==> src/rtl/fcl_pkg.sv <==
// Shared constants and types for the FCL1->FCL2 vector hand-off.
// Both ends import this so they agree on the frame grid and boundary position.
package fcl_pkg;
  localparam int WORD_W    = 16;
  localparam int N_WORD    = 16;
  localparam int CNT_MAX   = 25;
  localparam int LINE_MAX  = 30;
  localparam int CNT_INIT  = 16;
  localparam int LINE_INIT = 6;

  localparam int CNT_W  = 5;
  localparam int LINE_W = 5;
  localparam int WPTR_W = 4;

  // Boundary strike position on the (line, count) grid.
  localparam logic [LINE_W-1:0] BND_LINE = LINE_W'(LINE_MAX);
  localparam logic [CNT_W-1:0]  BND_CNT  = CNT_W'(CNT_MAX);

  typedef enum logic {
    FILL = 1'b0,
    FULL = 1'b1
  } tx_state_e;
endpackage

==> src/rtl/frame_timer.sv <==
// Free-running line/count grid timer; strike is high while the grid sits on the frame boundary.
// No latency beyond the state register; never stalls.
module frame_timer
  import fcl_pkg::*;
(
  input  logic              clk,
  input  logic              rst,
  output logic [CNT_W-1:0]  count,
  output logic [LINE_W-1:0] line,
  output logic              strike
);
  logic [CNT_W-1:0]  count_q, count_d;
  logic [LINE_W-1:0] line_q, line_d;

  assign strike = (line_q == BND_LINE) && (count_q == BND_CNT);
  assign count  = count_q;
  assign line   = line_q;

  always_comb begin
    count_d = count_q + CNT_W'(1);
    line_d  = line_q;
    if (count_q == BND_CNT) begin
      count_d = '0;
      line_d  = strike ? LINE_W'(1) : line_q + LINE_W'(1);
    end
  end

  always_ff @(posedge clk or posedge rst) begin
    if (rst) begin
      count_q <= CNT_W'(CNT_INIT);
      line_q  <= LINE_W'(LINE_INIT);
    end else begin
      count_q <= count_d;
      line_q  <= line_d;
    end
  end
endmodule

==> src/rtl/fcl1_vec_tx.sv <==
// Collects 16 serial FCL1 words and releases them as one parallel vector on the frame boundary.
// Output one edge after the first boundary following the last word; in_rdy drops while a full vector waits.
module fcl1_vec_tx
  import fcl_pkg::*;
(
  input  logic                     clk,
  input  logic                     rst,
  input  logic                     in_vld,
  input  logic [WORD_W-1:0]        in_data,
  output logic                     in_rdy,
  output logic [N_WORD*WORD_W-1:0] out_vec,
  output logic                     out_vld,
  output logic                     err_ovf,
  output logic                     err_udr
);
  logic [CNT_W-1:0]  tmr_count;
  logic [LINE_W-1:0] tmr_line;
  logic              bnd;

  frame_timer u_timer (
    .clk    (clk),
    .rst    (rst),
    .count  (tmr_count),
    .line   (tmr_line),
    .strike (bnd)
  );

  tx_state_e                        state_q, state_d;
  logic [WPTR_W-1:0]                wptr_q, wptr_d;
  logic [N_WORD-1:0][WORD_W-1:0]    shadow_q, shadow_d;
  logic [N_WORD-1:0][WORD_W-1:0]    out_vec_q, out_vec_d;
  logic                             out_vld_q, out_vld_d;
  logic                             err_ovf_q, err_ovf_d;
  logic                             err_udr_q, err_udr_d;

  always_comb begin
    state_d   = state_q;
    wptr_d    = wptr_q;
    shadow_d  = shadow_q;
    out_vec_d = out_vec_q;
    out_vld_d = 1'b0;
    err_ovf_d = err_ovf_q;
    err_udr_d = err_udr_q;
    in_rdy    = (state_q == FILL);
    case (state_q)
      FILL: begin
        if (in_vld) begin
          shadow_d[wptr_q] = in_data;
          if (wptr_q == WPTR_W'(N_WORD - 1)) begin
            wptr_d  = '0;
            state_d = FULL;
          end else begin
            wptr_d = wptr_q + WPTR_W'(1);
          end
        end
        // Boundary with an incomplete vector: keep collecting, flag the miss.
        if (bnd) err_udr_d = 1'b1;
      end
      FULL: begin
        if (in_vld) err_ovf_d = 1'b1;
        if (bnd) begin
          out_vec_d = shadow_q;
          out_vld_d = 1'b1;
          state_d   = FILL;
        end
      end
      default: state_d = FILL;
    endcase
  end

  always_ff @(posedge clk or posedge rst) begin
    if (rst) begin
      state_q   <= FILL;
      wptr_q    <= '0;
      out_vec_q <= '0;
      out_vld_q <= 1'b0;
      err_ovf_q <= 1'b0;
      err_udr_q <= 1'b0;
    end else begin
      state_q   <= state_d;
      wptr_q    <= wptr_d;
      out_vec_q <= out_vec_d;
      out_vld_q <= out_vld_d;
      err_ovf_q <= err_ovf_d;
      err_udr_q <= err_udr_d;
    end
  end

  // Shadow is never read before a full refill, so it needs no reset.
  always_ff @(posedge clk) begin
    shadow_q <= shadow_d;
  end

  assign out_vec = out_vec_q;
  assign out_vld = out_vld_q;
  assign err_ovf = err_ovf_q;
  assign err_udr = err_udr_q;

  grid_in_range: assert property (@(posedge clk) disable iff (rst)
    (tmr_count <= BND_CNT) && (tmr_line >= LINE_W'(1)) && (tmr_line <= BND_LINE));
endmodule

==> config.mk <==
export PLATFORM = ihp-sg13g2
export DESIGN_NAME = fcl1_vec_tx
export DESIGN_NICKNAME = d
export VERILOG_FILES = /design/src/rtl/fcl_pkg.sv /design/src/rtl/frame_timer.sv /design/src/rtl/fcl1_vec_tx.sv
export SDC_FILE = /design/constraint.sdc
export NUM_CORES = 1
export LEC_CHECK = 0
export ABC_AREA = 1
export BUFFER_PORTS_ARGS = -buffer_cell sg13g2_buf_2
export CAP_MARGIN = 25
export CORE_UTILIZATION = 50
export DETAILED_ROUTE_END_ITERATION = 10
export PLACE_DENSITY = 0.73
export SETUP_SLACK_MARGIN = 0.15
export SYNTH_ARGS = -nofsm -noshare
export SYNTH_HDL_FRONTEND = slang
export SYNTH_HIERARCHICAL = 1
export SYNTH_SLANG_ARGS = --single-unit
==> constraint.sdc <==
create_clock -name clk -period 11.25 [get_ports clk]
set_input_delay 0.5625 -clock clk [delete_from_list [all_inputs] [get_ports clk]]
set_output_delay 0.5625 -clock clk [all_outputs]
set_load 0.05 [all_outputs]
==> ihp-sg13g2_excerpts/config.mk <==
# Some lines of ihp-sg13g2/config.mk
# The design's config.mk overrides what is set with ?=.
export DONT_USE_CELLS += \
sg13g2_lgcp_1 \
sg13g2_sighold \
sg13g2_slgcp_1 \
sg13g2_dfrbp_2
export IO_PLACER_V ?= Metal2
export IO_PLACER_H ?= Metal3
export MIN_ROUTING_LAYER    ?= Metal2
export MAX_ROUTING_LAYER    ?= Metal5
==> ihp-sg13g2_excerpts/tech.lef <==
# Some lines of ihp-sg13g2/lef/sg13g2_tech.lef
LAYER Metal2
  TYPE ROUTING ;
  DIRECTION VERTICAL ;
  PITCH 0.48 ;
  WIDTH 0.20 ;
END Metal2
LAYER Metal3
  TYPE ROUTING ;
  DIRECTION HORIZONTAL ;
  PITCH 0.42 ;
  WIDTH 0.20 ;
END Metal3
LAYER Metal4
  TYPE ROUTING ;
  DIRECTION VERTICAL ;
  PITCH 0.48 ;
  WIDTH 0.20 ;
END Metal4
LAYER Metal5
  TYPE ROUTING ;
  DIRECTION HORIZONTAL ;
  PITCH 0.42 ;
  WIDTH 0.20 ;
END Metal5
# Some lines of ihp-sg13g2/lef/sg13g2_stdcell.lef
SITE CoreSite
  CLASS CORE ;
  SIZE 0.48 BY 3.78 ;
END CoreSite
==> ihp-sg13g2_excerpts/setRC.tcl <==
# Some lines of ihp-sg13g2/setRC.tcl
# kohm/um and pF/um, for estimates until the routed wires are extracted.
set_layer_rc -layer Metal2 -resistance 2.53519E-03 -capacitance 1.69121E-04
set_layer_rc -layer Metal3 -resistance 1.54329E-03 -capacitance 1.82832E-04
set_layer_rc -layer Metal4 -resistance 6.31424E-04 -capacitance 1.66454E-04
set_layer_rc -layer Metal5 -resistance 6.84051E-04 -capacitance 8.57431E-05
set_wire_rc -signal -resistance 2.07259E-03 -capacitance 1.73072E-04
set_wire_rc -clock -resistance 2.48603E-03 -capacitance 1.44812E-04
==> ihp-sg13g2_excerpts/cells.lib <==
/* An excerpt, not the whole library; the values are those that the flow read. It holds, for a
   selection of cell families, the type with the most total area after synthesis of the first run.
   Some cells of the worst setup path after layout of the first run are included. Delay tables are
   given for some arcs of that path. The other tables are samples, cut to their first index points.
   Other cells, attributes and tables are omitted. */
/* ihp-sg13g2/lib/sg13g2_stdcell_typ_1p20V_25C.lib */
library (sg13g2_stdcell_typ_1p20V_25C) {
  delay_model : table_lookup;
  capacitive_load_unit (1,pf);
  leakage_power_unit : "1pW";
  time_unit : "1ns";
  voltage_unit : "1V";
  input_threshold_pct_fall : 50;
  input_threshold_pct_rise : 50;
  nom_temperature : 25;
  nom_voltage : 1.2;
  output_threshold_pct_fall : 50;
  output_threshold_pct_rise : 50;
  slew_lower_threshold_pct_fall : 20;
  slew_lower_threshold_pct_rise : 20;
  slew_upper_threshold_pct_fall : 80;
  slew_upper_threshold_pct_rise : 80;
  operating_conditions (sg13g2_stdcell_typ_1p20V_25C) {
    process : 1;
    temperature : 25;
    voltage : 1.2;
  }
  lu_table_template (TIMING_DELAY_7x7ds1) {
    variable_1 : input_net_transition;
    variable_2 : total_output_net_capacitance;
  }
  power_lut_template (passive_POWER_7x1ds1) {
    variable_1 : input_transition_time;
  }
  cell (sg13g2_buf_1) {
    area : 7.2576;
    pin (X) {
      direction : "output";
      function : "A";
      max_capacitance : 0.3;
      timing () {
        related_pin : "A";
        timing_sense : positive_unate;
        timing_type : combinational;
        cell_fall (TIMING_DELAY_7x7ds1) {
          index_1 ("0.0186, 0.0966, 0.174, 0.3294, 0.6408, 1.263, 2.5074");
          index_2 ("0.001, 0.0234, 0.039, 0.0648, 0.108, 0.18, 0.3");
          values ( \
            "0.0526983, 0.107891, 0.142774, 0.200168, 0.296146, 0.455843, 0.722237", \
            "0.0854813, 0.142136, 0.177085, 0.234525, 0.330515, 0.491617, 0.756459", \
            "0.105421, 0.163464, 0.198522, 0.256115, 0.352066, 0.511884, 0.778005", \
            "0.132725, 0.194589, 0.229552, 0.287209, 0.383192, 0.54323, 0.809102", \
            "0.16867, 0.237272, 0.27227, 0.32979, 0.425438, 0.585066, 0.851331", \
            "0.212305, 0.292907, 0.329177, 0.387075, 0.482603, 0.641712, 0.908017", \
            "0.262584, 0.362418, 0.402889, 0.463657, 0.559591, 0.719389, 0.985341" \
          );
        }
      }
    }
    pin (A) {
      direction : "input";
      capacitance : 0.00226339;
      rise_capacitance : 0.00229273;
      fall_capacitance : 0.00223405;
    }
  }
  cell (sg13g2_buf_8) {
    area : 23.5872;
    cell_leakage_power : 692.69;
    pin (X) {
      direction : "output";
      function : "A";
      max_capacitance : 2.4;
    }
    pin (A) {
      direction : "input";
      capacitance : 0.00856578;
      rise_capacitance : 0.00870885;
      fall_capacitance : 0.00842272;
    }
  }
  cell (sg13g2_dfrbpq_1) {
    area : 48.9888;
    cell_leakage_power : 510.516;
    pin (Q) {
      direction : "output";
      function : "IQ";
      max_capacitance : 0.3;
    }
    pin (CLK) {
      direction : "input";
      capacitance : 0.00276968;
      rise_capacitance : 0.00296935;
      fall_capacitance : 0.00253673;
      internal_power () {
        rise_power (passive_POWER_7x1ds1) {
          index_1 ("0.0186, 0.0966");
          values ( \
            "0.0110468, 0.0106605" \
          );
        }
      }
    }
    pin (D) {
      direction : "input";
      capacitance : 0.00141962;
      rise_capacitance : 0.00140953;
      fall_capacitance : 0.00142972;
    }
    pin (RESET_B) {
      direction : "input";
      capacitance : 0.00508666;
      rise_capacitance : 0.00509659;
      fall_capacitance : 0.00507838;
    }
    ff (IQ,IQN) {
      clear : "RESET_B'";
      clocked_on : "CLK";
      next_state : "D";
    }
  }
  cell (sg13g2_inv_1) {
    area : 5.4432;
    cell_leakage_power : 63.0032;
    pin (Y) {
      direction : "output";
      function : "!(A)";
      max_capacitance : 0.3;
    }
    pin (A) {
      direction : "input";
      capacitance : 0.00286745;
      rise_capacitance : 0.0029192;
      fall_capacitance : 0.00281571;
    }
  }
  cell (sg13g2_mux2_1) {
    area : 18.144;
    cell_leakage_power : 246.339;
    pin (X) {
      direction : "output";
      function : "(!S*A0)+(S*A1)";
      max_capacitance : 0.3;
    }
    pin (A0) {
      direction : "input";
      capacitance : 0.00278055;
      rise_capacitance : 0.00282301;
      fall_capacitance : 0.00273808;
    }
    pin (A1) {
      direction : "input";
      capacitance : 0.00288461;
      rise_capacitance : 0.0029269;
      fall_capacitance : 0.00284232;
    }
    pin (S) {
      direction : "input";
      capacitance : 0.00505031;
      rise_capacitance : 0.00509659;
      fall_capacitance : 0.00500403;
    }
  }
  cell (sg13g2_nand2_1) {
    area : 7.2576;
    cell_leakage_power : 81.2456;
    pin (Y) {
      direction : "output";
      function : "!(A*B)";
      max_capacitance : 0.3;
      timing () {
        related_pin : "B";
        timing_sense : negative_unate;
        timing_type : combinational;
        cell_fall (TIMING_DELAY_7x7ds1) {
          index_1 ("0.0186, 0.0966, 0.174, 0.3294, 0.6408, 1.263, 2.5074");
          index_2 ("0.001, 0.0234, 0.039, 0.0648, 0.108, 0.18, 0.3");
          values ( \
            "0.0350609, 0.128175, 0.191859, 0.297118, 0.473446, 0.766725, 1.25585", \
            "0.0596944, 0.16506, 0.229528, 0.335047, 0.5114, 0.805367, 1.2942", \
            "0.0739712, 0.196359, 0.264002, 0.370969, 0.547623, 0.84148, 1.33094", \
            "0.0923331, 0.247586, 0.323694, 0.43819, 0.618674, 0.913244, 1.40263", \
            "0.116725, 0.327295, 0.421046, 0.55329, 0.750662, 1.05624, 1.54838", \
            "0.151386, 0.445147, 0.56843, 0.735453, 0.970356, 1.31214, 1.83084", \
            "0.202186, 0.606791, 0.781096, 1.00635, 1.30755, 1.72415, 2.31785" \
          );
        }
      }
    }
    pin (A) {
      direction : "input";
      capacitance : 0.00288593;
      rise_capacitance : 0.00292764;
      fall_capacitance : 0.00284422;
    }
    pin (B) {
      direction : "input";
      capacitance : 0.00297812;
      rise_capacitance : 0.00309603;
      fall_capacitance : 0.0028602;
    }
  }
  cell (sg13g2_nor2_1) {
    area : 7.2576;
    pin (Y) {
      direction : "output";
      function : "!(A+B)";
      max_capacitance : 0.3;
      timing () {
        related_pin : "A";
        timing_sense : negative_unate;
        timing_type : combinational;
        cell_rise (TIMING_DELAY_7x7ds1) {
          index_1 ("0.0186, 0.0966, 0.174, 0.3294, 0.6408, 1.263, 2.5074");
          index_2 ("0.001, 0.0234, 0.039, 0.0648, 0.108, 0.18, 0.3");
          values ( \
            "0.0419479, 0.172917, 0.262696, 0.410879, 0.65908, 1.07259, 1.76256", \
            "0.0656106, 0.20404, 0.294121, 0.442904, 0.691418, 1.10509, 1.79543", \
            "0.078468, 0.231196, 0.322426, 0.471306, 0.720053, 1.13415, 1.82326", \
            "0.0942048, 0.278964, 0.376611, 0.528871, 0.778382, 1.19248, 1.88214", \
            "0.113173, 0.354733, 0.468592, 0.635964, 0.89528, 1.31255, 2.0027", \
            "0.138483, 0.462657, 0.607311, 0.806095, 1.09842, 1.54006, 2.23976", \
            "0.171975, 0.607649, 0.801928, 1.06065, 1.41535, 1.92632, 2.68189" \
          );
        }
      }
    }
    pin (A) {
      direction : "input";
      capacitance : 0.00304068;
      rise_capacitance : 0.00301218;
      fall_capacitance : 0.00306918;
    }
    pin (B) {
      direction : "input";
      capacitance : 0.00291906;
      rise_capacitance : 0.00299277;
      fall_capacitance : 0.00284534;
    }
  }
}
# Cells and area after synthesis of the first run, for the excerpt's cell types
# synth_cells_by_type
lib_cell,count,area_um2
dfrbpq_1,530,25964.1
mux2_1,256,4644.9
nand2_1,368,2670.8
buf_8,30,707.6
buf_1,44,319.3
inv_1,11,59.9
nor2_1,7,50.8
types not in the excerpt (21),563,5846.0
all cells,1809,40263.4

# Worst setup path after layout of the first run, arc by arc
# Extracted parasitics: loads include the wires, and delays are computed at the effective capacitance, not at the whole load.
# layout_path_start
kind,register to register
launch_clk_at_ns,0.3205
# layout_arcs
lib_cell,arc,edges,wire_delay_in_ns,input_transition_ns,fanout,load_pF,cell_delay_ns,t_out_ns
dfrbpq_1,CLK to Q,rise to rise,0.0000,0.0237,5,0.0179,0.2080,0.5285
nand2_1,A to Y,rise to fall,0.0001,0.0805,2,0.0072,0.0782,0.6068
nor2b_1,A to Y,fall to rise,0.0000,0.0605,1,0.0038,0.0652,0.6721
nand2_1,A to Y,rise to fall,0.0000,0.0566,4,0.0185,0.1216,0.7937
nor2_1,A to Y,fall to rise,0.0001,0.1181,3,0.0118,0.1377,0.9315
nand2_1,B to Y,rise to fall,0.0001,0.1187,8,0.0483,0.2765,1.2081
buf_1,A to X,fall to fall,0.0003,0.2876,8,0.0525,0.2507,1.4591
buf_1,A to X,fall to fall,0.0013,0.1684,7,0.0504,0.2206,1.6810
buf_1,A to X,fall to fall,0.0032,0.1617,6,0.0335,0.1826,1.8668
buf_1,A to X,fall to fall,0.0006,0.1103,7,0.0379,0.1782,2.0456
buf_1,A to X,fall to fall,0.0003,0.1228,7,0.0402,0.1867,2.2326
buf_1,A to X,fall to fall,0.0004,0.1296,6,0.0321,0.1706,2.4035
buf_1,A to X,fall to fall,0.0003,0.1057,8,0.0461,0.1951,2.5989
mux2_1,S to X,fall to rise,0.0004,0.1474,1,0.0027,0.1677,2.7670
# layout_path_end
arrival_ns,2.7670
required_time_ns,11.4548
setup_slack_ns,8.6877

==> Implementation_results.wiki, run 1 <==
{| class="wikitable"
! Metric !! Value
|-
| Pins over their slew limit || 0
|-
| Worst Hold Path Cells || 2
|-
| Setup slack at placement || 8.60 ns
|-
| Global placement routability congestion || ~0.53
|-
| Vertical die dimension || 319 um
|-
| Most used flip-flop cell after synthesis || sg13g2_dfrbpq_1
|-
| Number of hold buffers added after cts || 0
|-
| Area share of the leading cell type in the synthesized netlist || 64.5%
|-
| Initial antenna violation count || 0
|-
| Setup repair after global routing missed its margin || no
|-
| Routed Metal4 length || 1.76 mm
|-
| Final layout net count || 2537
|-
| Postcts setup bufs || 0
|-
| Wire length on Metal2 || 43.5 mm
|-
| Min cycle time layout || roughly 2.6 ns
|-
| Buffer cell driving the clock tree root || sg13g2_buf_16
|-
| Count of synthesis-stage warnings from yosys || 4
|-
| Largest net degree at the start of global routing || 17
|-
| Routed wire length || a little over 80 mm
|-
| Clock H-tree levels || 4
|-
| TritonCTS Sinks || between 500 and 600
|-
| Peak supply drop || 1860 uV
|-
| Total setup violations reported at the end of the flow || 0
|-
| Status || complete, but fails checks
|-
| Tap Cells || 0
|-
| Num CTS Buffers || 84
|-
| Max Buffers Root-to-Sink || 3
|-
| Storage element area || 26000 um^2
|-
| Average routed wire per standard cell || around 33 um
|-
| Final Skew || roughly 0.0073 ns
|-
| Fin. Hold Viols || 0
|-
| Die span in x || 319 um
|-
| Flops & latches, synth || between 500 and 600
|-
| Drt initial violations || 785
|-
| Top-count cell post-synth || sg13g2_dfrbpq_1
|-
| Cell area power density || 90.7 nW/um^2
|-
| Critical R2R Launch || u_timer/line[3]
|-
| Endpoint, Worst Hold || shadow_q[171]
|-
| Setup Total Neg Slack || 0 ns
|-
| Worst R2R End || out_vec[191]
|-
| Startpoint of the most critical hold path || shadow_q[171]
|-
| Kind of end point of the critical path || flop
|-
| Via count of the first global-routing pass || 15921
|-
| Number of detailed-routing iterations run before antenna repair || 4
|-
| Wire length of the first global-routing pass || ~120 mm
|-
| Library cell occupying the most area in the post-synthesis netlist || sg13g2_dfrbpq_1
|-
| List of most frequent post-synthesis cells || 530 x sg13g2_dfrbpq_1, 368 x sg13g2_nand2_1, 256 x sg13g2_mux2_1
|-
| Rel. slew slack || between 80% and 90%
|-
| Effective utilization at floorplan || 50.8%
|-
| Startpoint kind of the worst setup timing path || flop
|-
| Antenna violation net count after detailed routing || 0
|-
| Fraction of the yosys area taken by sequential cells || 64.5%
|-
| Required time of the critical path || 11.45 ns
|-
| Leading cell types by total area after synthesis || sg13g2_dfrbpq_1 64%, sg13g2_mux2_1 12%, sg13g2_nand2_1 6.6%, sg13g2_nand2_2 4.5%, sg13g2_nand4_1 3.5%
|-
| Total of max-cap violations || 0
|-
| Fill cell total of the finished layout || 3729
|-
| Synth Area per Inst || 22.3 um^2
|-
| Worst hold path type || flop to flop
|-
| Fmax achieved || between 300 and 400 MHz
|-
| Die Area || around 100000 um^2
|-
| Core Box Area || slightly below 80000 um^2
|-
| Avg Vias per Cell || 5.91
|-
| Clock tree from TritonCTS || built
|-
| Global route total overflow || 0
|-
| Routed via count || 14956
|-
| Post-CTS clock slew at the launch and capture registers of the worst setup and hold paths || approximately 0.02 ns
|-
| Proportion of layout cells with a drive suffix above 1 || 22.0%
|-
| Slack of the critical path || just under 9 ns
|-
| DRC || 0
|-
| Total number of placement rows || 74
|-
| Synthesis-to-finish area growth || 21.6%
|-
| WP data arrival || 2.77 ns
|-
| Cell Area, Synth || 40300 um^2
|-
| Estimated wirelength of the detail-placed design || 63.0 mm
|-
| Count of port buffers added during placement || around 280
|-
| Post-route fraction of the period consumed by the critical path || 22.8%
|-
| Maximum fanout count along the critical path || 8
|-
| Max-fanout violation count || 1
|-
| Worst setup slack for register-to-register paths || 8.69 ns
|-
| Worst-margin pin slew || 0.429 ns
|-
| Ant. Diodes || 0
|-
| Leakage || between 2000 and 2500 nW
|-
| Synth Instances || ~1800
|-
| Length in cells of the worst reg-to-reg path || 13
|-
| Total routing usage reported by global routing || between 10% and 20%
|-
| Cell variety after synth || 28
|-
| Boundary pin count || 279
|-
| Violated checks || max-fanout violations
|-
| Area used by multi-input combinational logic || 12200 um^2
|-
| Post-cts repair resize count || 0
|-
| Sum of Metal3 wire segment lengths after detailed routing || 37.3 mm
|-
| Worst Setup Path Type || flop to flop
|-
| Latest clock arrival within the worst-skew pair || 0.32 ns
|}
==> cells by family after synthesis <==
kind of cell              after synthesis  synth area share, %
AOI/OAI and AO/OA                      12                0.302
xor gates and xnor gates                4                0.144
buffers and inverters                 179                 5.17
DFF                                   530                 64.5
muxes                                 256                 11.5
other                                   1               0.0180
and+or+nand+nor                       827                 18.3
==> power breakdown <==
group	total [W]	internal (W)	switching, W
Sequential	0.00255	0.00255	0.00000000000000000000604
Clock	0.00185	0.00126	0.000582
Combinational	0.0000469	0.00000563	0.0000410
==> sequential cells by signal (all words and copies together) (netlist names) <==
signal         flops
state_q            1
out_vec          256
u_timer/line       5
err_udr            1
err_ovf            1
shadow_q         256
out_vld            1
wptr_q             4
u_timer/count      5
==> worst max path at each step <==
stage,from,endpoint,slack [ns],depth (start not counted)
after floorplan,rst,err_ovf,6.02,1
after global placement,u_timer/line[3],out_vec[86],8.71,13
after detailed placement,rst,out_vec[107],8.60,10
after CTS,u_timer/line[0],out_vec[206],8.65,12
after global routing,u_timer/line[3],out_vec[91],8.41,13
final,u_timer/line[3],out_vec[191],8.69,13
==> placed cells by master (no fill, tap or decap), types with 3 or more instances in the layout <==
cell type and instances:
sg13g2_dfrbpq_1 530, sg13g2_nand2_1 368, sg13g2_buf_2 278, sg13g2_mux2_1 256
sg13g2_tiehi 256, sg13g2_buf_1 252, sg13g2_nand2_2 166, sg13g2_nand3_1 139
sg13g2_nand4_1 128, sg13g2_buf_16 98, sg13g2_inv_1 11, sg13g2_nor2_1 7
sg13g2_o21ai_1 6, sg13g2_nor3_1 5, sg13g2_nor2b_2 4, sg13g2_xnor2_1 4
sg13g2_inv_4 3, sg13g2_a21oi_1 3, sg13g2_nor2b_1 3, sg13g2_nand2b_1 3
==> per-layer routing <==
metal / global-route usage (%) / share of wire [%]
Metal2: 25.8 / 53
Metal3: 17.1 / 45
Metal4: 0.138 / 2.1
Metal5: 0 / 0.0012
==> worst max-delay path: stages, from the launching register on <==
cell	delay (ns)
sg13g2_dfrbpq_1	0.21
sg13g2_nand2_1	0.08
sg13g2_nor2b_1	0.07
sg13g2_nand2_1	0.12
sg13g2_nor2_1	0.14
sg13g2_nand2_1	0.28
sg13g2_buf_1	0.25
sg13g2_buf_1	0.22
sg13g2_buf_1	0.18
sg13g2_buf_1	0.18
sg13g2_buf_1	0.19
sg13g2_buf_1	0.17
sg13g2_buf_1	0.20
sg13g2_mux2_1	0.17
==> area by class of cell <==
cell class                 count  area share [%]
clock buffer                  98            9.08
inverter                      17           0.256
multi-input combinational   1099            24.9
sequential                   530            53.0
tie                          256            3.80
timing repair buffer         530            8.89
==> metrics by stage <==
step | hold slack (ns) | power, W | instance area, um^2 | instances | util, %
global route | 0.296 | 0.00452 | 49000 | 2530 | 61.8
CTS | 0.288 | 0.00445 | 49000 | 2530 | 61.8
global placement | 0.276 | 0.00261 | 44500 | 2432 | 56.2
finish | 0.282 | 0.00444 | 49000 | 2530 | 61.8
floorplan | 0.265 | 0.00261 | 42100 | 2064 | -
detailed placement | 0.281 | 0.00261 | 44500 | 2432 | 56.2
Note: power is estimated with default switching activity, not from simulation.
==> inputs of run 2 (changes only) <==
--- a/config.mk
+++ b/config.mk
@@ -5,12 +5,12 @@
 export SDC_FILE = /design/constraint.sdc
 export NUM_CORES = 1
 export LEC_CHECK = 0
-export ABC_AREA = 1
+export ABC_AREA = 0
 export BUFFER_PORTS_ARGS = -buffer_cell sg13g2_buf_2
 export CAP_MARGIN = 25
 export CORE_UTILIZATION = 50
 export DETAILED_ROUTE_END_ITERATION = 10
-export PLACE_DENSITY = 0.73
+export PLACE_DENSITY = 0.76
 export SETUP_SLACK_MARGIN = 0.15
 export SYNTH_ARGS = -nofsm -noshare
 export SYNTH_HDL_FRONTEND = slang
==> constraint.sdc (replaced) <==
create_clock -name clk -period 2.3 [get_ports clk]
set_input_delay 0.115 -clock clk [delete_from_list [all_inputs] [get_ports clk]]
set_output_delay 0.115 -clock clk [all_outputs]
set_load 0.05 [all_outputs]
==> run 2 against run 1 <==
Net effect: sequential share of layout area up 2.7 points; clock power rose to 4.8 times the previous value; utilization up 0.87 points; first-iteration DRC count down 50%; critical path type unchanged; worst setup slack worse by 8.3 ns; largest cell class unchanged; non-clock buffer count down 63; sequential power rose to 4.9 times the previous value; synthesized cell count down 32%; sequential cell count unchanged; the run still ends with max-fanout violations unresolved; power rose to 4.9 times the previous value.
==> Implementation_results.wiki, run 2 <==
{| class="wikitable"
! Metric !! Value
|-
| Status || complete, but fails checks
|-
| Violated checks || max-fanout violations
|-
| WP data arrival || 2.21 ns (-0.56 ns)
|-
| Worst Setup Path Type || flop to flop
|-
| Cell area power density || 467 nW/um^2 (+410%)
|-
| Drt initial violations || 395 (-50%)
|-
| Basic-gate share of the synthesized area counting and, or, nand and nor cells || 1.62% (-17 points)
|-
| Post-route fraction of the period consumed by the critical path || 83.8% (+61 points)
|-
| Most common library cell in the layout ignoring fill and taps || sg13g2_dfrbpq_1
|-
| Clock tree from TritonCTS || built
|-
| Launching element of the worst setup path || u_timer/count[2]
|-
| Ant. Diodes || 0 (unchanged)
|-
| Largest family of logic cells by synthesized area || multiplexers
|-
| Setup Total Neg Slack || 0 ns (unchanged)
|-
| Max Buffers Root-to-Sink || 3 (unchanged)
|-
| Antenna violation net count after detailed routing || 0 (unchanged)
|-
| List of most frequent post-synthesis cells || 530 x sg13g2_dfrbpq_1, 514 x sg13g2_mux2_1, 32 x sg13g2_buf_1
|-
| Post-CTS clock slew at the launch and capture registers of the worst setup and hold paths || 0.02 ns (about the same)
|-
| Critical R2R Launch || u_timer/count[2]
|-
| Compound-Gate Fraction of Synth Area || 0.276% (-0.026 points)
|-
| Fraction of the yosys area taken by sequential cells || 69.3% (+4.8 points)
|-
| Final total power || 0.0217 W (+390%)
|-
| Top-count cell post-synth || sg13g2_dfrbpq_1
|-
| Peak supply drop || 6550 uV (+250%)
|-
| Kind of end point of the critical path || flop
|-
| Fmax achieved || 519 MHz (+33%)
|-
| Worst hold path type || flop to flop
|-
| Wire length on Metal2 || 36.9 mm (-15%)
|-
| Pins over their slew limit || 0 (unchanged)
|-
| Postcts setup bufs || 0 (unchanged)
|-
| Initial antenna violation count || 0 (unchanged)
|-
| Latest clock arrival within the worst-skew pair || 0.41 ns (+0.09 ns)
|-
| Synth Instances || 1227 (-32%)
|-
| Startpoint of the most critical hold path || err_udr
|-
| Rel. slew slack || 77.6% (-5.3 points)
|-
| Tap Cells || 0 (unchanged)
|-
| Buffer cell driving the clock tree root || sg13g2_buf_8
|-
| Cell variety after synth || 31 (+11%)
|-
| Total setup violations reported at the end of the flow || 0 (unchanged)
|-
| Synth Area per Inst || 30.6 um^2 (+37%)
|-
| Via count of the first global-routing pass || 12652 (-21%)
|-
| Startpoint kind of the worst setup timing path || flop
|-
| Clock H-tree levels || 4 (unchanged)
|-
| Global route total overflow || 0 (unchanged)
|-
| Fin. Hold Viols || 0 (unchanged)
|-
| Average routed wire per standard cell || 35.9 um (+10%)
|-
| Core Box Area || 74300 um^2 (-6.2%)
|-
| Required time of the critical path || 2.58 ns (-8.87 ns)
|-
| Final Skew || 0.00820 ns (+0.000936 ns)
|-
| Highest signal layer in the routed design || Metal4
|-
| Die Area || 95400 um^2 (-6.1%)
|-
| Count of synthesis-stage warnings from yosys || 4 (unchanged)
|-
| Routed via count || 11381 (-24%)
|-
| Number of hold buffers added after cts || 18 (+18)
|-
| Area share of the leading cell type in the synthesized netlist || 69.3% (+4.8 points)
|-
| Effective utilization at floorplan || 50.4% (-0.39 points)
|-
| Mux contribution to synthesized area || 24.9% (+13 points)
|-
| Count of port buffers added during placement || 278 (unchanged)
|-
| Boundary pin count || 279 (unchanged)
|-
| Slowest cell on crit path || sg13g2_or3_2
|-
| Post-cts repair resize count || 0 (unchanged)
|-
| Routed Metal4 length || 1.09 mm (-38%)
|-
| DRC || 0 (unchanged)
|-
| Worst-margin pin slew || 0.562 ns (+0.133 ns)
|-
| Cell Area, Synth || 37500 um^2 (-6.9%)
|-
| Vertical die dimension || 309 um (-3.1%)
|-
| Fill cell total of the finished layout || 3215 (-14%)
|-
| Leakage || 2140 nW (-5.6%)
|-
| Total number of placement rows || 72 (-2.7%)
|-
| Post-synthesis share of cell area spent on xor and xnor gates || 0.271% (+0.13 points)
|-
| Library cell occupying the most area in the post-synthesis netlist || sg13g2_dfrbpq_1
|-
| Cell-by-cell listing of the critical path || or3_2, nor2_1, and4_1, and2_1, buf_8, buf_1, buf_1, mux2_1
|-
| Critical path's most frequent cell || sg13g2_buf_1
|-
| Synthesis-to-finish area growth || 24.3%
|-
| Setup repair after global routing missed its margin || no
|-
| Wire length of the first global-routing pass || 102 mm (-17%)
|-
| Avg Vias per Cell || 5.85 (-1.1%)
|-
| Most frequent cells in the layout || 530 x sg13g2_dfrbpq_1, 514 x sg13g2_mux2_1, 292 x sg13g2_buf_2, 256 x sg13g2_tiehi, 151 x sg13g2_buf_1
|-
| Min cycle time layout || 1.93 ns (-0.635 ns)
|-
| Sum of Metal3 wire segment lengths after detailed routing || 31.9 mm (-15%)
|-
| Total routing usage reported by global routing || 9.40% (-1.2 points)
|-
| Estimated wirelength of the detail-placed design || 52.2 mm (-17%)
|-
| TritonCTS Sinks || 530 (unchanged)
|-
| Most used flip-flop cell after synthesis || sg13g2_dfrbpq_1
|-
| Total of max-cap violations || 0 (unchanged)
|-
| Num CTS Buffers || 84 (unchanged)
|-
| Global placement routability congestion || 0.531 (-0.64%)
|-
| Routed wire length || 69.9 mm (-15%)
|-
| Max-fanout violation count || 1 (unchanged)
|-
| Leading cell types by total area after synthesis || sg13g2_dfrbpq_1 69%, sg13g2_mux2_1 25%, sg13g2_buf_8 1.8%, sg13g2_buf_2 0.63%, sg13g2_buf_1 0.62%
|-
| Number of detailed-routing iterations run before antenna repair || 6 (+2)
|-
| Final layout net count || 1954 (-23%)
|-
| Critical path's largest stage delay || 0.24 ns (-0.04 ns)
|-
| Flops & latches, synth || 530 (unchanged)
|-
| Proportion of layout cells with a drive suffix above 1 || 21.1% (-0.87 points)
|-
| Die span in x || 309 um (-3.1%)
|-
| Maximum fanout count along the critical path || 8 (unchanged)
|-
| Largest net degree at the start of global routing || 17 (unchanged)
|}
run 2: worst paths after layout:
kind,end,slack (ns),cells past startpoint
max,out_vec[209],0.37,8
min,err_udr,0.29,1
max reg2reg,out_vec[209],0.37,8
min reg2reg,err_udr,0.29,1
max in group asynchronous,out_vec[183],1.10,7
min in group asynchronous,u_timer/count[0],0.36,3
run 2: layer usage:
metal   track usage (%)  vias up
Metal2             22.3     5337
Metal1                -     5918
Metal5                0        -
Metal3             15.7      126
Metal4            0.218        0
run 2: cell type report:
cell class	instances	area (um^2)	share of cell area, %
Tie cell	256	1860	3.99
Multi-Input combinational cell	587	10100	21.8
Sequential cell	530	26000	55.7
Timing Repair Buffer	467	4140	8.90
Clock buffer	98	4420	9.50
Inverter	9	54.4	0.117
run 2: where the power goes:
part	total (W)	switching (W)	internal, W
clock network	0.00895	0.00280	0.00615
logic	0.000267	0.000201	0.0000655
registers	0.0125	0.0000181	0.0125
total	0.0217	0.00302	0.0187
run 2: per-stage QoR:
| step | setup WS, ns | util, % | hold slack [ns] | cell area, um^2 | instances |
|---|---|---|---|---|---|
| global route | 0.270 | 62.7 | 0.254 | 46600 | 1947 |
| global placement | 0.500 | 56.3 | 0.275 | 41900 | 1831 |
| detailed placement | 0.409 | 56.3 | 0.277 | 41900 | 1831 |
| floorplan | 0.791 | - | 0.283 | 39300 | 1482 |
| finish | 0.373 | 62.7 | 0.286 | 46600 | 1947 |
| CTS | 0.418 | 62.7 | 0.231 | 46600 | 1947 |
run 2: kinds of logic (layout without fill, tap and decap cells):
kind of cell	Yosys count	after routing
compound gates	10	10
xor+xnor	7	7
buf+inv	109	574
flops	530	530
mux	514	514
other cells	1	256
simple gates	56	56
run 2: worst max-delay path, delay by kind of cell, from the launching register on:
family	cells	cell delay, ns
simple gates	4	0.83
buf+inv	3	0.52
flops	1	0.23
mux	1	0.21
==> inputs of run 3 (changes only) <==
==> constraint.sdc (replaced) <==
create_clock -name clk -period 1.7 [get_ports clk]
set_input_delay 0.085 -clock clk [delete_from_list [all_inputs] [get_ports clk]]
set_output_delay 0.085 -clock clk [all_outputs]
set_load 0.05 [all_outputs]
==> run 3 against run 2 <==
Net effect: the run still ends with max-fanout violations unresolved; power is 35% higher; critical path type unchanged; largest cell class unchanged; fmax up 29%; largest power group unchanged; design area increased by 1.0%; highest routed layer unchanged; wire length grew 1.8%.
==> Implementation_results.wiki, run 3 (same netlist as run 2, synthesis figures left out) <==
{| class="wikitable"
! Metric !! Value
|-
| Status || complete, but fails checks
|-
| Violated checks || max-fanout violations
|-
| Share of power burned in registers || 57.5% (about the same)
|-
| Max-fanout violation count || 1 (unchanged)
|-
| Metal2 Usage GRT || 23.5% (+1.2 points)
|-
| Boundary pin count || 279 (unchanged)
|-
| Placed Cells incl. Taps || 1837 (+0.33%)
|-
| Sw frac || 14.0% (+0.11 points)
|-
| Critical R2R Launch || u_timer/count[2]
|-
| Buf/Inv on CP || 3 (unchanged)
|-
| Clock tree from TritonCTS || built
|-
| Final layout net count || 1966 (+0.61%)
|-
| Tap Cells || 0 (unchanged)
|-
| Total setup violations reported at the end of the flow || 0 (unchanged)
|-
| Global Route Metal3 Usage || 15.4% (-0.24 points)
|-
| Total number of placement rows || 72 (unchanged)
|-
| Post-route fraction of the period consumed by the critical path || 88.0% (+4.2 points)
|-
| Top cell family by delay on the critical path || simple AND/OR/NAND/NOR gates
|-
| Buffer cell driving the clock tree root || sg13g2_buf_8
|-
| Kind of end point of the critical path || flop
|-
| Part of the total power dissipated in the clock network || 41.2% (about the same)
|-
| Number of detailed-routing iterations run before antenna repair || 4 (-2)
|-
| Slowest cell on crit path || sg13g2_or3_2
|-
| Global placement routability congestion || 0.526 (-0.96%)
|-
| Min cycle time layout || 1.50 ns (-0.431 ns)
|-
| Length in cells of the worst reg-to-reg path || 8 (unchanged)
|-
| Vertical die dimension || 309 um (unchanged)
|-
| Peak supply drop || 11200 uV (+70%)
|-
| Total of max-cap violations || 0 (unchanged)
|-
| Clock H-tree levels || 4 (unchanged)
|-
| Drt initial violations || 415 (+5.1%)
|-
| Proportion of layout cells with a drive suffix above 1 || 23.6% (+2.5 points)
|-
| Worst hold path type || input pin to flop
|-
| Wire length on Metal2 || 38.8 mm (+5.2%)
|-
| TritonCTS Sinks || 530 (unchanged)
|-
| Utilization after layout || 63.3% (+0.63 points)
|-
| Fin. Hold Viols || 0 (unchanged)
|-
| Cell area power density || 626 nW/um^2 (+34%)
|-
| Required time of the critical path || 1.98 ns (-0.60 ns)
|-
| Fill cell total of the finished layout || 3182 (-1.0%)
|-
| Worst R2R End || out_vec[202]
|-
| Worst setup slack for register-to-register paths || 0.20 ns (-0.17 ns)
|-
| Worst Hold Path Cells || 3 (+2)
|-
| Sum of Metal3 wire segment lengths after detailed routing || 31.3 mm (-1.7%)
|-
| Routed via count || 11431 (+0.44%)
|-
| Critical path's most frequent cell || sg13g2_buf_8
|-
| Startpoint of the most critical hold path || in_data[2]
|-
| Net switching power || 0.00412 W (+37%)
|-
| Routed Metal4 length || 974 um (-11%)
|-
| Via count of the first global-routing pass || 12528 (-0.98%)
|-
| Latest clock arrival within the worst-skew pair || 0.41 ns (about the same)
|-
| Layer with the highest usage after global routing || Metal2
|-
| Startpoint kind of the worst setup timing path || flop
|-
| Max Buffers Root-to-Sink || 3 (unchanged)
|-
| Num CTS Buffers || 84 (unchanged)
|-
| Global route total overflow || 0 (unchanged)
|-
| Estimated wirelength of the detail-placed design || 52.9 mm (+1.4%)
|-
| Core Box Area || 74300 um^2 (unchanged)
|-
| Average routed wire per standard cell || 36.3 um (+1.2%)
|-
| Post-CTS clock slew at the launch and capture registers of the worst setup and hold paths || 0.03 ns (about the same)
|-
| Synthesis-to-finish area growth || 25.5%
|-
| Launching element of the worst setup path || u_timer/count[2]
|-
| Count of port buffers added during placement || 278 (unchanged)
|-
| Cell Int Power || 0.0253 W (+35%)
|-
| DRC || 0 (unchanged)
|-
| Fin Hold WS || 0.142 ns (-0.144 ns)
|-
| Critical path's largest stage delay || 0.22 ns (-0.02 ns)
|-
| Metal4 GRT Util || 0% (-0.22 points)
|-
| Effective utilization at floorplan || 50.4% (unchanged)
|-
| Die span in x || 309 um (unchanged)
|-
| Avg Vias per Cell || 5.84 (-0.18%)
|-
| Total routing usage reported by global routing || 9.56% (+0.16 points)
|-
| Endpoint, Worst Hold || shadow_q[130]
|-
| Leakage || 2120 nW (-0.59%)
|-
| Antenna violation net count after detailed routing || 0 (unchanged)
|-
| Final Skew || 0.00593 ns (-0.00226 ns)
|-
| Most frequent cells in the layout || 528 x sg13g2_dfrbpq_1, 514 x sg13g2_mux2_1, 311 x sg13g2_buf_2, 256 x sg13g2_tiehi, 118 x sg13g2_buf_1
|-
| Routed wire length || 71.2 mm (+1.8%)
|-
| Pins over their slew limit || 0 (unchanged)
|-
| Cell-by-cell listing of the critical path || or3_2, nor2_2, and4_1, and2_2, buf_8, buf_8, buf_2, mux2_1
|-
| Largest net degree at the start of global routing || 17 (unchanged)
|-
| Wire length of the first global-routing pass || 103 mm (+1.2%)
|-
| Final non-filler cell total || 1959 (+0.62%)
|-
| Die Area || 95400 um^2 (unchanged)
|-
| Most common library cell in the layout ignoring fill and taps || sg13g2_dfrbpq_1
|-
| Setup Total Neg Slack || 0 ns (unchanged)
|-
| WP data arrival || 1.78 ns (-0.43 ns)
|-
| Initial antenna violation count || 0 (unchanged)
|-
| Worst Setup Path Type || flop to flop
|-
| Fmax achieved || 668 MHz (+29%)
|-
| Maximum fanout count along the critical path || 8 (unchanged)
|-
| Rel. slew slack || 84.1% (+6.5 points)
|-
| Combinational fraction of design power || 1.2% (about the same)
|-
| Ant. Diodes || 0 (unchanged)
|-
| Worst-margin pin slew || 0.400 ns (-0.162 ns)
|-
| Setup repair after global routing missed its margin || no
|}
[run 3: cell types whose count changed in the layout (fill, tap and decap cells not counted), sizes merged]
cell,change
dlygate4sd3,-1
buf,+13
[run 3: worst max path at each step]
| stage | to | cells past startpoint |
|---|---|---|
| after floorplan | out_vec[208] | 8 |
| after global placement | out_vec[152] | 8 |
| after detailed placement | out_vec[52] | 8 |
| after CTS | out_vec[103] | 8 |
| after global routing | out_vec[202] | 8 |
| final | out_vec[202] | 8 |
[run 3: power by group through the flow]
stage	Clock, W	Combinational, W	Sequential [W]
after floorplan	0	0.000192	0.0171
after global placement	0	0.000323	0.0171
after detailed placement	0	0.000328	0.0171
after CTS	0.0122	0.000356	0.0169
after global routing	0.0127	0.000406	0.0169
final	0.0121	0.000364	0.0169
[run 3: per-stage QoR]
stage	instance area [um^2]	total power, W	worst slack, ns
2_1_floorplan	39300	0.0173	0.191
3_3_place_gp	42200	0.0174	0.0971
3_5_place_dp	42200	0.0174	0.0344
4_1_cts	46900	0.0295	0.151
5_1_grt	47100	0.0300	0.151
6_report	47100	0.0294	0.204
[run 3: cell type report]
| type | instances | area, um^2 | area share, % |
|---|---|---|---|
| clock buffers | 98 | 4420 | 9.40 |
| inverters | 9 | 54.4 | 0.116 |
| multi-input cells | 587 | 10200 | 21.6 |
| flip-flops and latches | 530 | 26000 | 55.2 |
| tie cells | 256 | 1860 | 3.95 |
| repair buffers | 479 | 4600 | 9.77 |
[run 3: worst reg2reg max path, stage delays in order (launching register included)]
cell and delay, ns:
sg13g2_dfrbpq_2 0.21, sg13g2_or3_2 0.22, sg13g2_nor2_2 0.06, sg13g2_and4_1 0.18
sg13g2_and2_2 0.15, sg13g2_buf_8 0.11, sg13g2_buf_8 0.09, sg13g2_buf_2 0.15
sg13g2_mux2_1 0.19
[run 3: per-layer routing]
metal / vias up / share of wire (%)
Metal3: 126 / 44
Metal1: 5950 / -
Metal4: 0 / 1.4
Metal5: - / 0
Metal2: 5355 / 55
[run 3: what timing repair did]
| item | 4_1_cts | 5_1_grt |
|---|---|---|
| hold buffers | 17 | 0 |
| pin swaps | 0 | 3 |
| resized for setup | 14 | 11 |
| endpoints found under the setup margin | 198 | 243 |
| endpoints found under the hold margin | 59 | 0 |
| setup buffers | 0 | 7 |
